$ cat src/rtl/sim_to_seq_shift_ctrl.sv
// sim_to_seq_shift_ctrl
//
// Sequencing controller for the parallel-in/serial-out shift register in the
// BCH decoder datapath. It captures a parallel frame on request, then shifts
// one word out every CLK_DISTANCE clocks. Per-word strobes go to the serial
// consumer. With PASSING_FIR set, word 0 goes straight through during the
// load cycle, so the register only shifts out words 1..SHIFT_LEN-1.
//
// Handshake semantics (the single rule for this block):
//   - Upstream: in_load_req is a level "frame ready". The frame counts as
//     transferred only in the cycle where out_load_ack is high. Parallel
//     data must stay stable until that cycle.
//   - Downstream: out_word_vld marks a word transfer. in_hold is the inverse
//     of ready: while it is high, no word is presented and nothing advances.
//   - in_ctr_en low freezes everything and forces every strobe low.
//
// Ports:
//   clk            sole clock, rising edge
//   in_ctr_Srst    synchronous reset, active-high (overrides in_ctr_en)
//   in_ctr_en      global enable
//   in_load_req    parallel frame ready
//   in_hold        downstream stall
//   out_ctr_init   register parallel load
//   out_ctr_sft_en register shift enable
//   out_ctr_en     copy of in_ctr_en for the register
//   out_load_ack   one-cycle pulse when the frame is captured
//   out_word_vld   serial word sampled this cycle
//   out_word_idx   index of the sampled word (0 when no word is valid)
//   out_last       sampled word is the last of the frame
//   out_busy       controller is not idle
//   dbg_state      current FSM state, for observation only
module sim_to_seq_shift_ctrl #(
    parameter int SHIFT_LEN    = 4,
    parameter int CLK_DISTANCE = 1,
    parameter int PASSING_FIR  = 0,
    localparam int IDX_W = (SHIFT_LEN > 1) ? $clog2(SHIFT_LEN) : 1
) (
    input  logic             clk,
    input  logic             in_ctr_Srst,
    input  logic             in_ctr_en,
    input  logic             in_load_req,
    input  logic             in_hold,
    output logic             out_ctr_init,
    output logic             out_ctr_sft_en,
    output logic             out_ctr_en,
    output logic             out_load_ack,
    output logic             out_word_vld,
    output logic [IDX_W-1:0] out_word_idx,
    output logic             out_last,
    output logic             out_busy,
    output logic [1:0]       dbg_state
);

    // A dwell of 0 clocks has no meaning, so it runs as a dwell of 1.
    localparam int CD_EFF = (CLK_DISTANCE < 1) ? 1 : CLK_DISTANCE;
    localparam int DIST_W = (CD_EFF > 1) ? $clog2(CD_EFF) : 1;

    localparam logic [DIST_W-1:0] DIST_LAST = DIST_W'(CD_EFF - 1);
    localparam logic [DIST_W-1:0] DIST_ONE  = DIST_W'(1);
    localparam logic [IDX_W-1:0]  IDX_LAST  = IDX_W'(SHIFT_LEN - 1);
    localparam logic [IDX_W-1:0]  IDX_ONE   = IDX_W'(1);
    localparam logic              PF        = (PASSING_FIR != 0);
    localparam logic              SINGLE    = (SHIFT_LEN == 1);

    localparam logic [1:0] ST_IDLE = 2'd0;
    localparam logic [1:0] ST_LOAD = 2'd1;
    localparam logic [1:0] ST_RUN  = 2'd2;

    logic [1:0]        state;
    logic [DIST_W-1:0] dist_cnt;
    logic [IDX_W-1:0]  idx;

    logic stall;
    logic load_go;
    logic fire;

    // The outputs depend only on registered state, in_hold and in_ctr_en.
    // in_load_req affects only the next-state logic.
    always_comb begin
        stall   = !in_ctr_en || in_hold;
        load_go = (state == ST_LOAD) && !stall;
        fire    = (state == ST_RUN) && (dist_cnt == DIST_LAST) && !stall;

        out_ctr_en     = in_ctr_en;
        out_ctr_init   = (state == ST_LOAD) && in_ctr_en;
        out_load_ack   = load_go;
        out_ctr_sft_en = fire;
        // In the passing-first variant, word 0 is presented directly
        // from the parallel input during the accepted load cycle.
        out_word_vld   = fire || (load_go && PF);
        out_word_idx   = fire ? idx : '0;
        out_last       = (fire && (idx == IDX_LAST)) || (load_go && PF && SINGLE);
        out_busy       = (state != ST_IDLE);
        dbg_state      = state;
    end

    always_ff @(posedge clk) begin
        if (in_ctr_Srst) begin
            state    <= ST_IDLE;
            dist_cnt <= '0;
            idx      <= '0;
        end else if (in_ctr_en) begin
            case (state)
                ST_IDLE: begin
                    if (in_load_req) begin
                        state <= ST_LOAD;
                    end
                end
                ST_LOAD: begin
                    // While held, init stays high and the register keeps
                    // recapturing the same stable parallel word.
                    if (!in_hold) begin
                        dist_cnt <= '0;
                        if (PF) begin
                            if (SINGLE) begin
                                state <= ST_IDLE;
                                idx   <= '0;
                            end else begin
                                state <= ST_RUN;
                                idx   <= IDX_ONE;
                            end
                        end else begin
                            state <= ST_RUN;
                            idx   <= '0;
                        end
                    end
                end
                ST_RUN: begin
                    if (!in_hold) begin
                        if (dist_cnt == DIST_LAST) begin
                            dist_cnt <= '0;
                            if (idx == IDX_LAST) begin
                                idx <= '0;
                                // The request is sampled only at the last-word fire.
                                // This allows back-to-back frames with a single
                                // load cycle between them.
                                state <= in_load_req ? ST_LOAD : ST_IDLE;
                            end else begin
                                idx <= idx + IDX_ONE;
                            end
                        end else begin
                            dist_cnt <= dist_cnt + DIST_ONE;
                        end
                    end
                end
                default: begin
                    state    <= ST_IDLE;
                    dist_cnt <= '0;
                    idx      <= '0;
                end
            endcase
        end
    end

endmodule

$ cat config.mk
export PLATFORM = asap7
export DESIGN_NAME = sim_to_seq_shift_ctrl
export DESIGN_NICKNAME = d
export VERILOG_FILES = /design/src/rtl/sim_to_seq_shift_ctrl.sv
export SDC_FILE = /design/constraint.sdc
export NUM_CORES = 1
export LEC_CHECK = 0
export ABC_AREA = 1
export BUFFER_PORTS_ARGS = -buffer_cell BUFx2_ASAP7_75t_R
export CORE_AREA = 0.5 0.5 4.6 4.8
export CORNER = BC
export DETAILED_ROUTE_END_ITERATION = 10
export DIE_AREA = 0 0 5.1 5.3
export PLACE_DENSITY_LB_ADDON = 0.25
export SYNTH_ARGS = -nofsm -noshare
export SYNTH_HDL_FRONTEND = slang
export SYNTH_SLANG_ARGS = --single-unit
$ cat constraint.sdc
# times in ps, capacitances in fF
create_clock -name clk -period 170 [get_ports clk]
set_input_delay 17 -clock clk [delete_from_list [all_inputs] [get_ports clk]]
set_output_delay 17 -clock clk [all_outputs]
set_load 0.5 [all_outputs]
$ cat asap7_excerpts/config.mk
# Excerpt of asap7/config.mk
# The design's config.mk overrides what is set with ?=.
export DONT_USE_CELLS          = *x1p*_ASAP7* *xp*_ASAP7*
export DONT_USE_CELLS          += SDF* ICG*
export IO_PLACER_H             ?= M4
export IO_PLACER_V             ?= M5
export PLACE_DENSITY ?= 0.60
export MIN_ROUTING_LAYER       ?= M2
export MIN_CLK_ROUTING_LAYER   ?= M4
export MAX_ROUTING_LAYER       ?= M7
$ cat asap7_excerpts/tech.lef
# Excerpt of asap7/lef/asap7_tech_1x_201209.lef
LAYER M2
  TYPE ROUTING ;
  DIRECTION HORIZONTAL ;
  WIDTH 0.018 ;
  PITCH 0.045 0.036 ;
END M2
LAYER M3
  TYPE ROUTING ;
  DIRECTION VERTICAL ;
  PITCH 0.036 ;
  WIDTH 0.018 ;
END M3
LAYER M4
  TYPE ROUTING ;
  DIRECTION HORIZONTAL ;
  PITCH 0.048 ;
  WIDTH 0.024 ;
END M4
LAYER M5
  TYPE ROUTING ;
  DIRECTION VERTICAL ;
  PITCH 0.048 ;
  WIDTH 0.024 ;
END M5
LAYER M6
  TYPE ROUTING ;
  DIRECTION HORIZONTAL ;
  PITCH 0.064 ;
  WIDTH 0.032 ;
END M6
LAYER M7
  TYPE ROUTING ;
  DIRECTION VERTICAL ;
  PITCH 0.064 ;
  WIDTH 0.032 ;
  TYPE ROUTING ;
  DIRECTION VERTICAL ;
END M7
# Excerpt of asap7/lef/asap7sc7p5t_28_R_1x_220121a.lef
SITE asap7sc7p5t
  CLASS CORE ;
  SIZE 0.054 BY 0.270 ;
END asap7sc7p5t
$ cat asap7_excerpts/setRC.tcl
# Excerpt of asap7/setRC.tcl
# kohm/um and fF/um, for estimates until the routed wires are extracted.
set_layer_rc -layer M2 -resistance 4.62311E-02 -capacitance 1.84542E-01
set_layer_rc -layer M3 -resistance 3.63251E-02 -capacitance 1.53955E-01
set_layer_rc -layer M4 -resistance 2.03083E-02 -capacitance 1.89434E-01
set_layer_rc -layer M5 -resistance 1.93005E-02 -capacitance 1.71593E-01
set_layer_rc -layer M6 -resistance 1.18619E-02 -capacitance 1.76146E-01
set_layer_rc -layer M7 -resistance 1.25311E-02 -capacitance 1.47030E-01
set_wire_rc -signal -resistance 3.23151E-02 -capacitance 1.73323E-01
set_wire_rc -clock -resistance 5.13971E-02 -capacitance 1.44549E-01
$ cat asap7_excerpts/cells.lib
/* An excerpt, not the whole library; the values are those that the flow read. Cells: for some kinds
   of gate, the type with the most total area after synthesis of the first run. It also covers part
   of the worst setup path after synthesis of the first run. Some of that path's arcs have their
   delay table, with only the index points near the path's slews and loads. Where several tables fit
   an arc's edges, the slowest sets its delay; tables that set no delay on this path are left out.
   The other tables are samples, cut to their first index points. All files have the units and
   conditions of the first. Everything else is left out. */
/* asap7/lib/NLDM/asap7sc7p5t_AO_RVT_FF_nldm_211120.lib.gz */
library (asap7sc7p5t_AO_RVT_FF_nldm_211120) {
  delay_model : table_lookup;
  capacitive_load_unit (1,ff);
  leakage_power_unit : "1pW";
  time_unit : "1ps";
  voltage_unit : "1V";
  nom_temperature : 0;
  nom_voltage : 0.77;
  operating_conditions (PVT_0P77V_0C) {
    process : 1;
    temperature : 0;
    voltage : 0.77;
  }
  power_lut_template (power_template_7x7_x1) {
    variable_1 : input_transition_time;
    variable_2 : total_output_net_capacitance;
  }
  cell (AOI21x1_ASAP7_75t_R) {
    area : 0.11664;
    leakage_power () {
      value : 80.7926;
    }
    pin (Y) {
      direction : output;
      function : "(!A1 * !B) + (!A2 * !B)";
      internal_power () {
        related_pin : "B";
        when : "(!A1 * !A2)";
        rise_power (power_template_7x7_x1) {
          index_1 ("5, 10");
          index_2 ("0.36, 0.72");
          values ( \
            "0.3248, 0.329582", \
            "0.319334, 0.321987" \
          );
        }
      }
    }
    pin (A1) {
      direction : input;
      capacitance : 1.23979;
    }
    pin (A2) {
      direction : input;
      capacitance : 1.08977;
    }
    pin (B) {
      direction : input;
      capacitance : 1.24162;
    }
  }
}
/* asap7/lib/NLDM/asap7sc7p5t_INVBUF_RVT_FF_nldm_220122.lib.gz */
library (asap7sc7p5t_INVBUF_RVT_FF_nldm_211120) {
  lu_table_template (delay_template_7x7_x1) {
    variable_1 : input_net_transition;
    variable_2 : total_output_net_capacitance;
  }
  cell (BUFx6f_ASAP7_75t_R) {
    area : 0.1458;
    pin (Y) {
      direction : output;
      function : "A";
      timing () {
        related_pin : "A";
        timing_sense : positive_unate;
        timing_type : combinational;
        cell_rise (delay_template_7x7_x1) {
          index_1 ("5, 10, 20, 40");
          index_2 ("5.76, 11.52, 23.04");
          values ( \
            "12.8783, 15.8158, 21.211", \
            "14.4453, 17.3573, 22.7503", \
            "17.0001, 19.9247, 25.3504", \
            "20.5212, 23.5191, 28.9429" \
          );
        }
      }
    }
    pin (A) {
      direction : input;
      capacitance : 1.33316;
    }
  }
}
/* asap7/lib/NLDM/asap7sc7p5t_SIMPLE_RVT_FF_nldm_211120.lib.gz */
library (asap7sc7p5t_SIMPLE_RVT_FF_nldm_250407) {
  lu_table_template (delay_template_7x7) {
    variable_1 : input_net_transition;
    variable_2 : total_output_net_capacitance;
  }
  cell (AND3x1_ASAP7_75t_R) {
    area : 0.08748;
    cell_leakage_power : 64.4823;
    leakage_power () {
      value : 64.4823;
    }
    pin (Y) {
      direction : output;
      function : "(A * B * C)";
    }
    pin (A) {
      direction : input;
      capacitance : 0.653322;
    }
    pin (B) {
      direction : input;
      capacitance : 0.612447;
    }
    pin (C) {
      direction : input;
      capacitance : 0.645417;
    }
  }
  cell (NAND2x2_ASAP7_75t_R) {
    area : 0.1458;
    cell_leakage_power : 146.047;
    leakage_power () {
      value : 146.047;
    }
    pin (Y) {
      direction : output;
      function : "(!A) + (!B)";
      timing () {
        related_pin : "A";
        timing_sense : negative_unate;
        timing_type : combinational;
        cell_rise (delay_template_7x7) {
          index_1 ("10, 20");
          index_2 ("1.44, 2.88");
          values ( \
            "9.34862, 11.3785", \
            "12.2252, 14.6549" \
          );
        }
      }
      timing () {
        related_pin : "B";
        timing_sense : negative_unate;
        timing_type : combinational;
        cell_fall (delay_template_7x7) {
          index_1 ("20, 40");
          index_2 ("1.44, 2.88, 5.76, 11.52");
          values ( \
            "7.66387, 10.1078, 13.9841, 20.1783", \
            "9.16517, 12.4305, 17.5801, 25.558" \
          );
        }
      }
    }
    pin (A) {
      direction : input;
      capacitance : 2.09909;
    }
    pin (B) {
      direction : input;
      capacitance : 2.22176;
    }
  }
  cell (NOR2x2_ASAP7_75t_R) {
    area : 0.1458;
    pin (Y) {
      direction : output;
      function : "(!A * !B)";
      timing () {
        related_pin : "B";
        timing_sense : negative_unate;
        timing_type : combinational;
        cell_rise (delay_template_7x7) {
          index_1 ("5, 10, 20, 40");
          index_2 ("1.44, 2.88, 5.76");
          values ( \
            "6.09016, 8.06951, 11.8775", \
            "7.48035, 9.57951, 13.4041", \
            "9.25752, 12.0381, 16.54", \
            "11.6423, 15.2468, 21.14" \
          );
        }
        cell_fall (delay_template_7x7) {
          index_1 ("10, 20, 40");
          index_2 ("1.44, 2.88");
          values ( \
            "7.20706, 9.18673", \
            "8.93499, 11.553", \
            "11.2469, 14.6501" \
          );
        }
      }
    }
    pin (A) {
      direction : input;
      capacitance : 2.10831;
    }
    pin (B) {
      direction : input;
      capacitance : 2.22658;
    }
  }
  cell (XOR2x1_ASAP7_75t_R) {
    area : 0.17496;
    pin (Y) {
      direction : output;
      function : "(A * !B) + (!A * B)";
      timing () {
        related_pin : "A";
        timing_sense : positive_unate;
        timing_type : combinational;
        when : "!B";
        cell_rise (delay_template_7x7) {
          index_1 ("10, 20");
          index_2 ("2.88, 5.76, 11.52");
          values ( \
            "20.2987, 27.8126, 42.5608", \
            "22.7048, 30.224, 44.9876" \
          );
        }
      }
    }
    pin (A) {
      direction : input;
      capacitance : 1.70045;
    }
    pin (B) {
      direction : input;
      capacitance : 1.69692;
    }
  }
}
/* asap7/lib/NLDM/asap7sc7p5t_SEQ_RVT_FF_nldm_220123.lib */
library (asap7sc7p5t_SEQ_RVT_FF_nldm_220123) {
  lu_table_template (delay_template_7x7) {
    variable_1 : input_net_transition;
    variable_2 : total_output_net_capacitance;
  }
  power_lut_template (passive_power_template_7x1) {
    variable_1 : input_transition_time;
  }
  cell (DFFHQNx1_ASAP7_75t_R) {
    area : 0.2916;
    leakage_power () {
      value : 150.698;
    }
    pin (QN) {
      direction : output;
      function : "IQN";
      timing () {
        related_pin : "CLK";
        timing_sense : non_unate;
        timing_type : rising_edge;
        cell_rise (delay_template_7x7) {
          index_1 ("5, 10");
          index_2 ("0.72, 1.44, 2.88");
          values ( \
            "33.7549, 37.0862, 42.5329", \
            "35.3278, 38.6193, 44.0722" \
          );
        }
      }
    }
    pin (CLK) {
      direction : input;
      capacitance : 0.52201;
      internal_power () {
        when : "(!D * !QN)";
        fall_power (passive_power_template_7x1) {
          index_1 ("5, 10, 20");
          values ( \
            "0.729938, 0.724046, 0.718802" \
          );
        }
      }
    }
    pin (D) {
      direction : input;
      capacitance : 0.62135;
    }
    ff (IQN,IQNN) {
      clocked_on : "CLK";
      next_state : "!D";
    }
  }
}
Word-level counts from Yosys, hierarchy flattened
Index checks and enable logic that the tools add are counted.

Bits in registers: 5. Bits in latches: 0. Memory bits (writable): 0. Memory bits (read-only): 0. Output and inout port bits: 11. Memories kept: 0.

Add/subtract/negate cells: 2. Multiply operators: 0. Div/mod/pow operators: 0. Magnitude comparators: 0. Equal/unequal tests: 8. Shift operators: 0. Mux-type cells: 17. Bitwise logic cells: 2. Reductions and logical operators: 13.

Operator list (count): two-way mux 2 bit (10); one-hot mux 2 bit (3 select lines) (2); inequality test 2 bit (second input constant) (4); AND reduction 6 bit (1); logical AND 1 bit (5); AND reduction 5 bit (1); equality test 2 bit (second input constant) (2); two-way mux 1 bit (4); AND reduction 4 bit (1); one-hot mux 1 bit (3 select lines) (1); adder 2 x 1 -> 2 bit (second input constant) (1); equality test 2 x 1 -> 1 bit (second input constant) (1); logical NOT 1 bit (2); logical NOT 2 bit (1); inequality test 2 x 1 -> 1 bit (second input constant) (1); inverter 1 bit (2); nonzero test 2 bit (1); adder 1 bit (second input constant) (1); logical OR 1 bit (1).

Longest topological paths before layout
Gate-level depths: netlist of the first run.

Depth in word-level cells: 5. Gate-level depth with buffers: 7. Mapped depth without buffers: 6.

Worst setup path before layout of the first run
OpenSTA, ideal clock, no wires.

Path type: register to register. Start point: register state[0], in the netlist dbg_state[0]. End point: register state[1], in the netlist dbg_state[1]. Setup time: 15.2 ps. Data arrival time: 119.4 ps. Setup slack: 35.4 ps. Cell stages (with the launch flop): 7. Buffers on the path: 1. Path through: DFFHQNx1 > BUFx6f > XOR2x1 > NAND2x2 > NAND2x2 > NOR2x2 > NOR2x2.

Word-level cells in the longest chain between the ends: 3. Elaborated cells on any way between the ends: 10. Classes of those cells: eq/ne (7); mux (1); reduce/logical (2).

Ends and longest elaborated chain: start: declaration (line 69) `logic [1:0] state;`; start signal: assignment (line 137) `state <= in_load_req ? ST_LOAD : ST_IDLE;`; equality test 2 bit (tied with other cells) (line 103) `case (state)`; inequality test 2 x 1 -> 1 bit (no source line) or inequality test 2 bit (tied branches); AND reduction 6 bit (no source line).

Several ways; a longest one is shown, not always the timed one. A chain may end at the register's enable or synchronous reset.

Final worst setup path of the first run
Start point: register state[1], in the netlist dbg_state[1]. End point: output out_load_ack.

Word-level cells in the longest chain between the ends: 2.

Ends and longest elaborated chain: equality test 2 x 1 -> 1 bit (line 81) `load_go = (state == ST_LOAD) && !stall;`; logical AND 1 bit (line 81); end: declaration (line 46) `output logic out_load_ack,`.

No other way between the ends.

Use of the excerpt's cells after synthesis of the first run
Cells by type: DFFHQNx1 (count 4, area 1.166 µm²); AOI21x1 (count 6, area 0.700 µm²); AND3x1 (count 5, area 0.437 µm²); NAND2x2 (count 3, area 0.437 µm²); NOR2x2 (count 3, area 0.437 µm²); BUFx6f (count 2, area 0.292 µm²); XOR2x1 (count 1, area 0.175 µm²); types not in the excerpt (13) (count 28, area 2.493 µm²); all cells (count 52, area 6.138 µm²).

Cell delays on the worst setup path before layout of the first run
OpenSTA, ideal clock, no wires.

Path type: register to register. Clock arrival at the launching flip-flop: 0.0 ps.

Arc by arc: DFFHQNx1 (timing arc CLK to QN, edge in and out rise to rise, slew at the input 0.0 ps, fanout 1, output load 1.33 fF, cell delay 35.1 ps, arrival at the output 35.1 ps); BUFx6f (timing arc A to Y, edge in and out rise to rise, slew at the input 16.7 ps, fanout 7, output load 10.78 fF, cell delay 18.7 ps, arrival at the output 53.8 ps); XOR2x1 (timing arc A to Y, edge in and out rise to rise, slew at the input 14.3 ps, fanout 3, output load 4.40 fF, cell delay 25.3 ps, arrival at the output 79.0 ps); NAND2x2 (timing arc B to Y, edge in and out rise to fall, slew at the input 31.6 ps, fanout 2, output load 3.37 fF, cell delay 12.2 ps, arrival at the output 91.3 ps); NAND2x2 (timing arc A to Y, edge in and out fall to rise, slew at the input 16.1 ps, fanout 1, output load 2.23 fF, cell delay 12.3 ps, arrival at the output 103.6 ps); NOR2x2 (timing arc B to Y, edge in and out rise to fall, slew at the input 13.8 ps, fanout 1, output load 2.22 fF, cell delay 9.1 ps, arrival at the output 112.7 ps); NOR2x2 (timing arc B to Y, edge in and out fall to rise, slew at the input 12.7 ps, fanout 1, output load 0.62 fF, cell delay 6.7 ps, arrival at the output 119.4 ps).

Data arrival time: 119.4 ps. Required time: 154.8 ps. Setup slack: 35.4 ps.

==> results of run 1 <==
==> sequential cells by signal (all words and copies together), names as in the netlist <==
name	cells
dbg_state	2
idx	2
==> routing by layer <==
layer / vias to the layer above / share of wire
M7: - / 0
M6: 0 / 0
M5: 0 / 0.033
M4: 8 / 0.12
M3: 21 / 0.47
M2: 222 / 0.36
M1: 190 / -
==> Yosys cell counts (2+ instances only) <==
cell	instances	area (µm²)
OAI21x1	3	0.3499
NOR2x2	3	0.4374
BUFx2	2	0.1458
AND2x2	2	0.1750
INVx1	6	0.2624
INVx2	2	0.1166
AND3x1	5	0.4374
NOR2x1	4	0.3499
NAND2x2	3	0.4374
AOI21x1	6	0.6998
DFFHQNx1	4	1.166
NAND2x1	3	0.2624
BUFx6f	2	0.2916
==> power by group through the flow <==
stage          clock (mW)  combinational (mW)  sequential [mW]
6_report           0.0371              0.0539           0.0406
3_3_place_gp            0              0.0539           0.0413
4_1_cts            0.0375              0.0540           0.0406
3_5_place_dp            0              0.0539           0.0413
5_1_grt            0.0393              0.0564           0.0406
2_1_floorplan           0              0.0471           0.0409
==> cell families (layout without fill, tap and decap cells) <==
| logic type | count (synthesis) | after routing | synth area share |
|---|---|---|---|
| buffers and inverters | 14 | 30 | 0.1639 |
| xor gates and xnor gates | 2 | 2 | 0.05463 |
| and+or+nand+nor | 22 | 22 | 0.3919 |
| DFF | 4 | 4 | 0.1900 |
| AOI/OAI and AO/OA | 10 | 10 | 0.1995 |
==> tightest hold or removal path, delay by kind of cell <==
kind	cells	cell delay (ps)
AOI/OAI and AO/OA	1	6
buffers and inverters	2	24
==> metrics by stage <==
step	total power, mW	worst slack [ps]	util	hold slack, ps
2_1_floorplan	0.08793	35.44	-	11.73
3_3_place_gp	0.09524	27.01	0.4729	27.57
3_5_place_dp	0.09519	26.66	0.4729	27.28
4_1_cts	0.1321	4.425	0.4862	0.3626
5_1_grt	0.1364	0.03164	0.4907	11.51
6_report	0.1316	4.734	0.4907	11.72
==> cells in the final DEF (no fill, tap or decap), types with 2 or more instances in the layout <==
| cell type | instances |
|---|---|
| NAND2x1 | 3 |
| NOR2x1 | 4 |
| INVx1 | 6 |
| NAND2x2 | 3 |
| AND3x1 | 5 |
| BUFx3 | 2 |
| NOR2x2 | 3 |
| BUFx2 | 19 |
| OAI21x1 | 3 |
| DFFHQNx1 | 4 |
| AOI21x1 | 6 |
| AND2x2 | 2 |
| INVx2 | 2 |
==> layout make-up <==
cell class,instances,area share
well taps,30,0.1087
flip-flops and latches,4,0.1449
multi-input cells,34,0.4928
repair buffers,18,0.1667
inverters,9,0.05978
clock buffers,3,0.02717
==> worst min path at each step <==
| stage | end | slack, ps |
|---|---|---|
| CTS | dbg_state[0] | 0.4 |
| floorplan | dbg_state[0] | 12 |
| global route | dbg_state[0] | 12 |
| global placement | dbg_state[0] | 28 |
| finish | dbg_state[0] | 12 |
| detailed placement | dbg_state[0] | 27 |
==> qor.yml, run 1 <==
die:
  core_um2: 16.40
  rows: 15
  die_area_um2: 27.03
  die_width_um: 5.100
  initial_core_util: 0.3742
  fp.dieH_um: 5.300
  ios: 16
clocking:
  clock_latency_ps: 25
  cts_buffers: 3
  cts_root_buffer: "BUFx2"
  post_cts_resized: 0
  cts_buffer_depth: 2
  htree_levels: 1
  hold_buffers: 0
  cts.reportedPaths.clkPinSlew_ps: 7
  cts.sinks: 4
  post_cts.repair.setup_buffers: 0
  cts_tree: "done"
drt:
  ant_nets: 0
  vias: 441
  drt_first_pass_iters: 2
  avgViaCountPerCell: 4.500
  route.m4.wl_um: 11
  drc_errors: 0
  drt_iter0_drc: 7
  wl_m2_um: 33
  drt-total-wl_um: 91
  drt-wirelength-per-cell_um: 0.9286
  m3_wirelength_um: 43
critical_path:
  worst-path-buf-inv: 3
  cp-start-kind: "register"
  critPathMaxFanout: 5
  worstRegToRegCells: 6
  cp.required_ps: 153
  r2r_end: "dbg_state[1]"
  max_stage_delay_ps: 41
  crit_chain: "BUFx3 -> INVx2 -> NOR2x1 -> AND2x2 -> BUFx2"
  setup.worst_path.class: "reg2out"
  rr_startpoint: "dbg_state[0]"
  cp-end-kind: "output pin"
  crit_path_top_delay_cell: "DFFHQNx1"
  crit_cells: 5
  reg2reg_slack_ps: 30
  crit_path_end: "out_load_ack"
  crit_start: "dbg_state[1]"
  worstPathArrival_ps: 148
  path_delay_family: "buffers and inverters"
grt:
  grt_busiest_layer: "M2"
  use_m4: 0.04071
  grt_pass1_wl_um: 148
  first_global_vias: 408
  grt.overflow.total: 0
  grtUsageTotal: 0.04851
  groute.layer.m3.usage: 0.08690
  grt_max_degree: 8
  use_m2: 0.09578
placement:
  globalplace.congestion: 0.4780
  place_inst: 94
  place_area_um2: 7.757
  io_buffers: 15
  hpwl_um: 78.90
timing:
  rsz0062_at_grt: "false"
  tightest_slew_ps: 35.51
  final.setup.tns_ps: 0
  final-setup-viol-count: 0
  period_share: 0.9722
  fmax_ghz: 6.051
  fin_crit_ps: 165.3
  finClkSkew_ps: 0.7724
  slew_headroom: 0.8890
  slew_violations: 0
  finalHoldViolations: 0
logic_synthesis:
  ys_types: 20
  synth-seq-cells: 4
  syn-cell-area_um2: 6.138
  synth_warnings: 1
  synth_nets: 57
  synthCells: 52
  syn_avg_cell_area_um2: 0.1180
  async_reset_ff_frac: 0
  seq_area_frac_synth: 0.1900
  ys.flop_type: "DFFHQNx1"
final_layout:
  syn_to_final_growth_pct: 31.12
  fin_nets: 75
  drive_above_1_share: 0.5000
  num-fill-cells: 103
  seqCellArea_um2: 1.166
  stdcell_area_um2: 8.048
  multi_input_area_um2: 3.966
  fin_cells: 98
  num_antenna_cells: 0
power:
  clkPwrFrac: 0.282
  pwr-share-seq: 0.308
  pwr-share-comb: 0.410
  p_int_mw: 0.08431
  p_switching_mw: 0.04727
  p_leak_nw: 4.733
  swShare: 0.3592
  peakVddDrop_mv: 4.354
  p_per_area_nw_per_um2: 16350
min_path:
  worstHoldPathType: "in2reg"
  min_from: "in_ctr_Srst"
  hold_path_depth: 3
job:
  cap_violations: 0
outcome:
  outcome: "complete, no violations"
(Power assumes the default switching activity.)
==> run 2, diff against run 1 <==
Settings changed: REMOVE_ABC_BUFFERS set to 1.
==> run 2 against run 1 <==
Flip-flop and latch count is the same; global-route usage grew 0.21 points; routed wire length shrank 2.2%; first-iteration DRC count shrank 100%; clock skew is essentially flat; combinational power is essentially flat; register-to-register slack is essentially flat; via count shrank 0.68%; non-clock buffer count shrank 1.
==> qor.yml, run 2 (synthesis gave the netlist of run 1 again) <==
critical_path:
  cp-end-kind: "output pin"
  setup.worst_path.class: "reg2out"
  critPathMaxFanout: 5
  crit_chain: "BUFx3 -> INVx2 -> NOR2x1 -> AND2x2 -> BUFx2"
  cp-start-kind: "register"
  max_stage_delay_ps: 41
  cp.required_ps: 153
  worstPathArrival_ps: 148
  crit_path_top_delay_cell: "DFFHQNx1"
  path_delay_family: "buffers and inverters"
  worst-path-buf-inv: 3
grt:
  grt_pass1_wl_um: 158
  grt.overflow.total: 0
  grtUsageTotal: 0.05059
  grt_max_degree: 8
  first_global_vias: 424
power:
  p_per_area_nw_per_um2: 16410
  p_leak_nw: 4.690
  peakVddDrop_mv: 3.369
final_layout:
  drive_above_1_share: 0.4925
  num-fill-cells: 97
  num_antenna_cells: 0
  syn_to_final_growth_pct: 29.93
  seqCellArea_um2: 1.166
  fin_nets: 74
  fin_util: 0.4862
  multi_input_area_um2: 3.966
  final_common_cell: "BUFx2"
  final_cell_mix: "BUFx2, INVx1, AOI21x1"
timing:
  fmax_ghz: 6.058
  final-setup-viol-count: 0
  slew_violations: 0
  rsz0062_at_grt: "false"
  finClkSkew_ps: 0.7237
  final.setup.tns_ps: 0
  timing.final.ws_setup_ps: 4.933
  tightest_slew_ps: 35.25
  finalHoldViolations: 0
  fin_crit_ps: 165.1
  period_share: 0.9710
  slew_headroom: 0.8898
clocking:
  hold_buffers: 0
  cts_tree: "done"
  htree_levels: 1
  clock_latency_ps: 25
  cts.reportedPaths.clkPinSlew_ps: 7
  post_cts_resized: 0
  cts_root_buffer: "BUFx2"
  cts_buffer_depth: 2
  cts.sinks: 4
  post_cts.repair.setup_buffers: 0
  cts_buffers: 3
placement:
  place_ws_ps: 27.48
  io_buffers: 15
  hpwl_um: 82
  globalplace.congestion: 0.4804
die:
  core_um2: 16.40
  fp.dieH_um: 5.300
  die_area_um2: 27.03
  initial_core_util: 0.3742
  die_width_um: 5.100
  rows: 15
  ios: 16
drt:
  ant_nets: 0
  drt-wirelength-per-cell_um: 0.9175
  vias: 438
  drt-total-wl_um: 89
  avgViaCountPerCell: 4.515
  drt_iter0_drc: 0
  drc_errors: 0
  drt_first_pass_iters: 1
min_path:
  worstHoldPathType: "in2reg"
outcome:
  outcome: "complete, no violations"
job:
  cap_violations: 0
## run 2: where the power goes
group | switching (mW) | internal, mW | leakage (nW)
clock | 0.0135 | 0.0232 | 0.130
combinational | 0.0319 | 0.0217 | 3.91
sequential | 0.00151 | 0.0390 | 0.654
## run 2: worst paths after layout
| path | startpoint | to | slack (ps) | cells past startpoint |
|---|---|---|---|---|
| worst max-delay path | dbg_state[1] | out_load_ack | 5 | 5 |
| worst min-delay path | in_ctr_Srst | idx[1] | 0.9 | 2 |
| worst max register to register | dbg_state[0] | dbg_state[1] | 31 | 6 |
| worst min register to register | idx[1] | idx[1] | 54 | 3 |
## run 2: area by class of cell
type,instances,share of cell area
multi-input cells,34,0.4973
repair buffers,17,0.1590
inverters,9,0.06033
clock buffers,3,0.02742
flip-flops and latches,4,0.1463
well taps,30,0.1097
## run 2: worst reg2reg max path, delay by kind of cell, from the launching register on
kind	cells	stage delay [ps]
simple gates	4	43
buf+inv	1	23
flops	1	34
xor+xnor	1	29
## run 2: metal layers
metal / up-vias / track usage / wire length [µm]
M4: 9 / 0.02124 / 10
M5: 0 / 0.02829 / 6
M3: 26 / 0.08568 / 38
M2: 214 / 0.1171 / 33
M6: 0 / 0 / 0
M1: 189 / - / -
M7: - / 0 / 0
## run 2: stage by stage
| stage | hold slack [ps] | std cells | cell area [µm²] | total power [mW] |
|---|---|---|---|---|
| 4_1_cts | 1.127 | 97 | 7.975 | 0.1319 |
| 6_report | 0.9235 | 97 | 7.975 | 0.1309 |
| 3_3_place_gp | 27.74 | 94 | 7.757 | 0.09530 |
| 3_5_place_dp | 27.87 | 94 | 7.757 | 0.09537 |
| 2_1_floorplan | 11.73 | 47 | 5.613 | 0.08146 |
| 5_1_grt | 0.8455 | 97 | 7.975 | 0.1360 |
==> run 3, diff against run 2 <==
Settings changed: CELL_PAD_IN_SITES_DETAIL_PLACEMENT set to 0, CELL_PAD_IN_SITES_GLOBAL_PLACEMENT set to 2, CORE_AREA 0.5 0.5 4.6 4.8 to unset, CORE_MARGIN set to 0.5, CORE_UTILIZATION set to 31, CTS_BUF_LIST set to BUFx8_ASAP7_75t_R, CTS_CLUSTER_SIZE set to 16, DIE_AREA 0 0 5.1 5.3 to unset.
==> run 3 against run 2 <==
Clock skew down 0.34 ps; final cell count grew 7.2%; maximum frequency grew 2.4%; routed wire length is 11% higher; hold slack gained 5.8 ps; count of clock-buffer cells in the layout did not move; first-iteration DRC count is the same; die area increased by 9.8%; flip-flop and latch count did not move.
==> qor.yml, run 3 (synthesis gave the netlist of run 1 again) <==
grt:
  use_m2: 0.1068
  use_m4: 0.01639
  grt_pass1_wl_um: 173
  grtUsageTotal: 0.04980
  grt_max_degree: 7
  grt.overflow.total: 0
  first_global_vias: 432
  grt_busiest_layer: "M2"
  groute.layer.m3.usage: 0.08362
final_layout:
  drive_above_1_share: 0.5417
  num_antenna_cells: 0
  syn_to_final_growth_pct: 43.00
  fin_util: 0.4645
  stdcell_area_um2: 8.777
  num-fill-cells: 120
  fin_cells: 104
  final_cell_mix: "BUFx2, INVx1, AOI21x1, BUFx3, AND3x1"
  fin_nets: 79
  final_common_cell: "BUFx2"
placement:
  io_buffers: 15
  place_area_um2: 7.815
  globalplace.congestion: 0.4722
  hpwl_um: 83.30
  place_inst: 96
  place_ws_ps: 15.28
die:
  rows: 16
  die_width_um: 5.449
  core_um2: 18.90
  ios: 16
  die_area_um2: 29.69
  fp.dieH_um: 5.449
  initial_core_util: 0.3248
critical_path:
  setup.worst_path.class: "reg2out"
  worstPathArrival_ps: 144
  cp-end-kind: "output pin"
  cp-start-kind: "register"
  cp.required_ps: 153
  critPathMaxFanout: 4
timing:
  rsz0062_at_grt: "false"
  holdWs_ps: 6.679
  final-setup-viol-count: 0
  timing.final.ws_setup_ps: 8.753
  fin_crit_ps: 161.2
  period_share: 0.9485
  finalHoldViolations: 0
  tightest_slew_ps: 35.97
  finClkSkew_ps: 0.3886
  slew_violations: 0
  final.setup.tns_ps: 0
  fmax_ghz: 6.202
  slew_headroom: 0.8876
clocking:
  cts.reportedPaths.clkPinSlew_ps: 7
  cts_root_buffer: "BUFx8"
  cts.sinks: 4
  htree_levels: 1
  cts_buffers: 3
  clock_latency_ps: 30
  cts_buffer_depth: 2
  cts_tree: "done"
min_path:
  worstHoldPathType: "in2reg"
drt:
  vias: 447
  ant_nets: 0
  drt-wirelength-per-cell_um: 0.9519
  drt_iter0_drc: 0
  drt-total-wl_um: 99
  drt_first_pass_iters: 1
  drc_errors: 0
  avgViaCountPerCell: 4.298
power:
  total_power_mw: 0.1965
  p_per_area_nw_per_um2: 22390
  peakVddDrop_mv: 4.571
  p_leak_nw: 5.553
job:
  cap_violations: 0
outcome:
  outcome: "complete, no violations"
-- run 3: routing by layer --
metal	up-vias	wire, µm
M7	-	0
M6	0	0
M5	0	6
M4	13	5
M3	22	45
M2	215	42
M1	197	-
-- run 3: critical path, cell delays in order (launching register included) --
cell	delay, ps
DFFHQNx1	37
BUFx3	20
INVx2	11
NOR2x1	15
AND2x2	17
BUFx2	12
-- run 3: cell type report --
cell class | count | area (µm²) | area share
multi-input cells | 34 | 3.966 | 0.4518
flip-flops and latches | 4 | 1.181 | 0.1346
inverters | 9 | 0.4811 | 0.05482
well taps | 32 | 0.9331 | 0.1063
repair buffers | 22 | 1.691 | 0.1927
clock buffers | 3 | 0.5249 | 0.05980
-- run 3: power by group --
part,switching (mW),total (mW),internal (mW)
combinational,0.0322,0.0585,0.0263
clock,0.0170,0.0963,0.0792
sequential,0.00247,0.0417,0.0393
-- run 3: what timing repair did --
action / in CTS / in global routing
endpoints found under the hold margin: 2 / 0
pin swaps: 0 / 0
endpoints found under the setup margin: 6 / 1
resized for setup: 1 / 0
hold buffers: 1 / 0
setup buffers: 3 / 1
-- run 3: final timing paths --
| check | cells after the start | slack [ps] | endpoint | start |
|---|---|---|---|---|
| worst max-delay path | 5 | 9 | out_load_ack | dbg_state[1] |
| worst min-delay path | 3 | 7 | idx[1] | in_ctr_Srst |
| worst max register to register | 6 | 21 | dbg_state[1] | dbg_state[0] |
| worst min register to register | 3 | 53 | idx[1] | idx[1] |
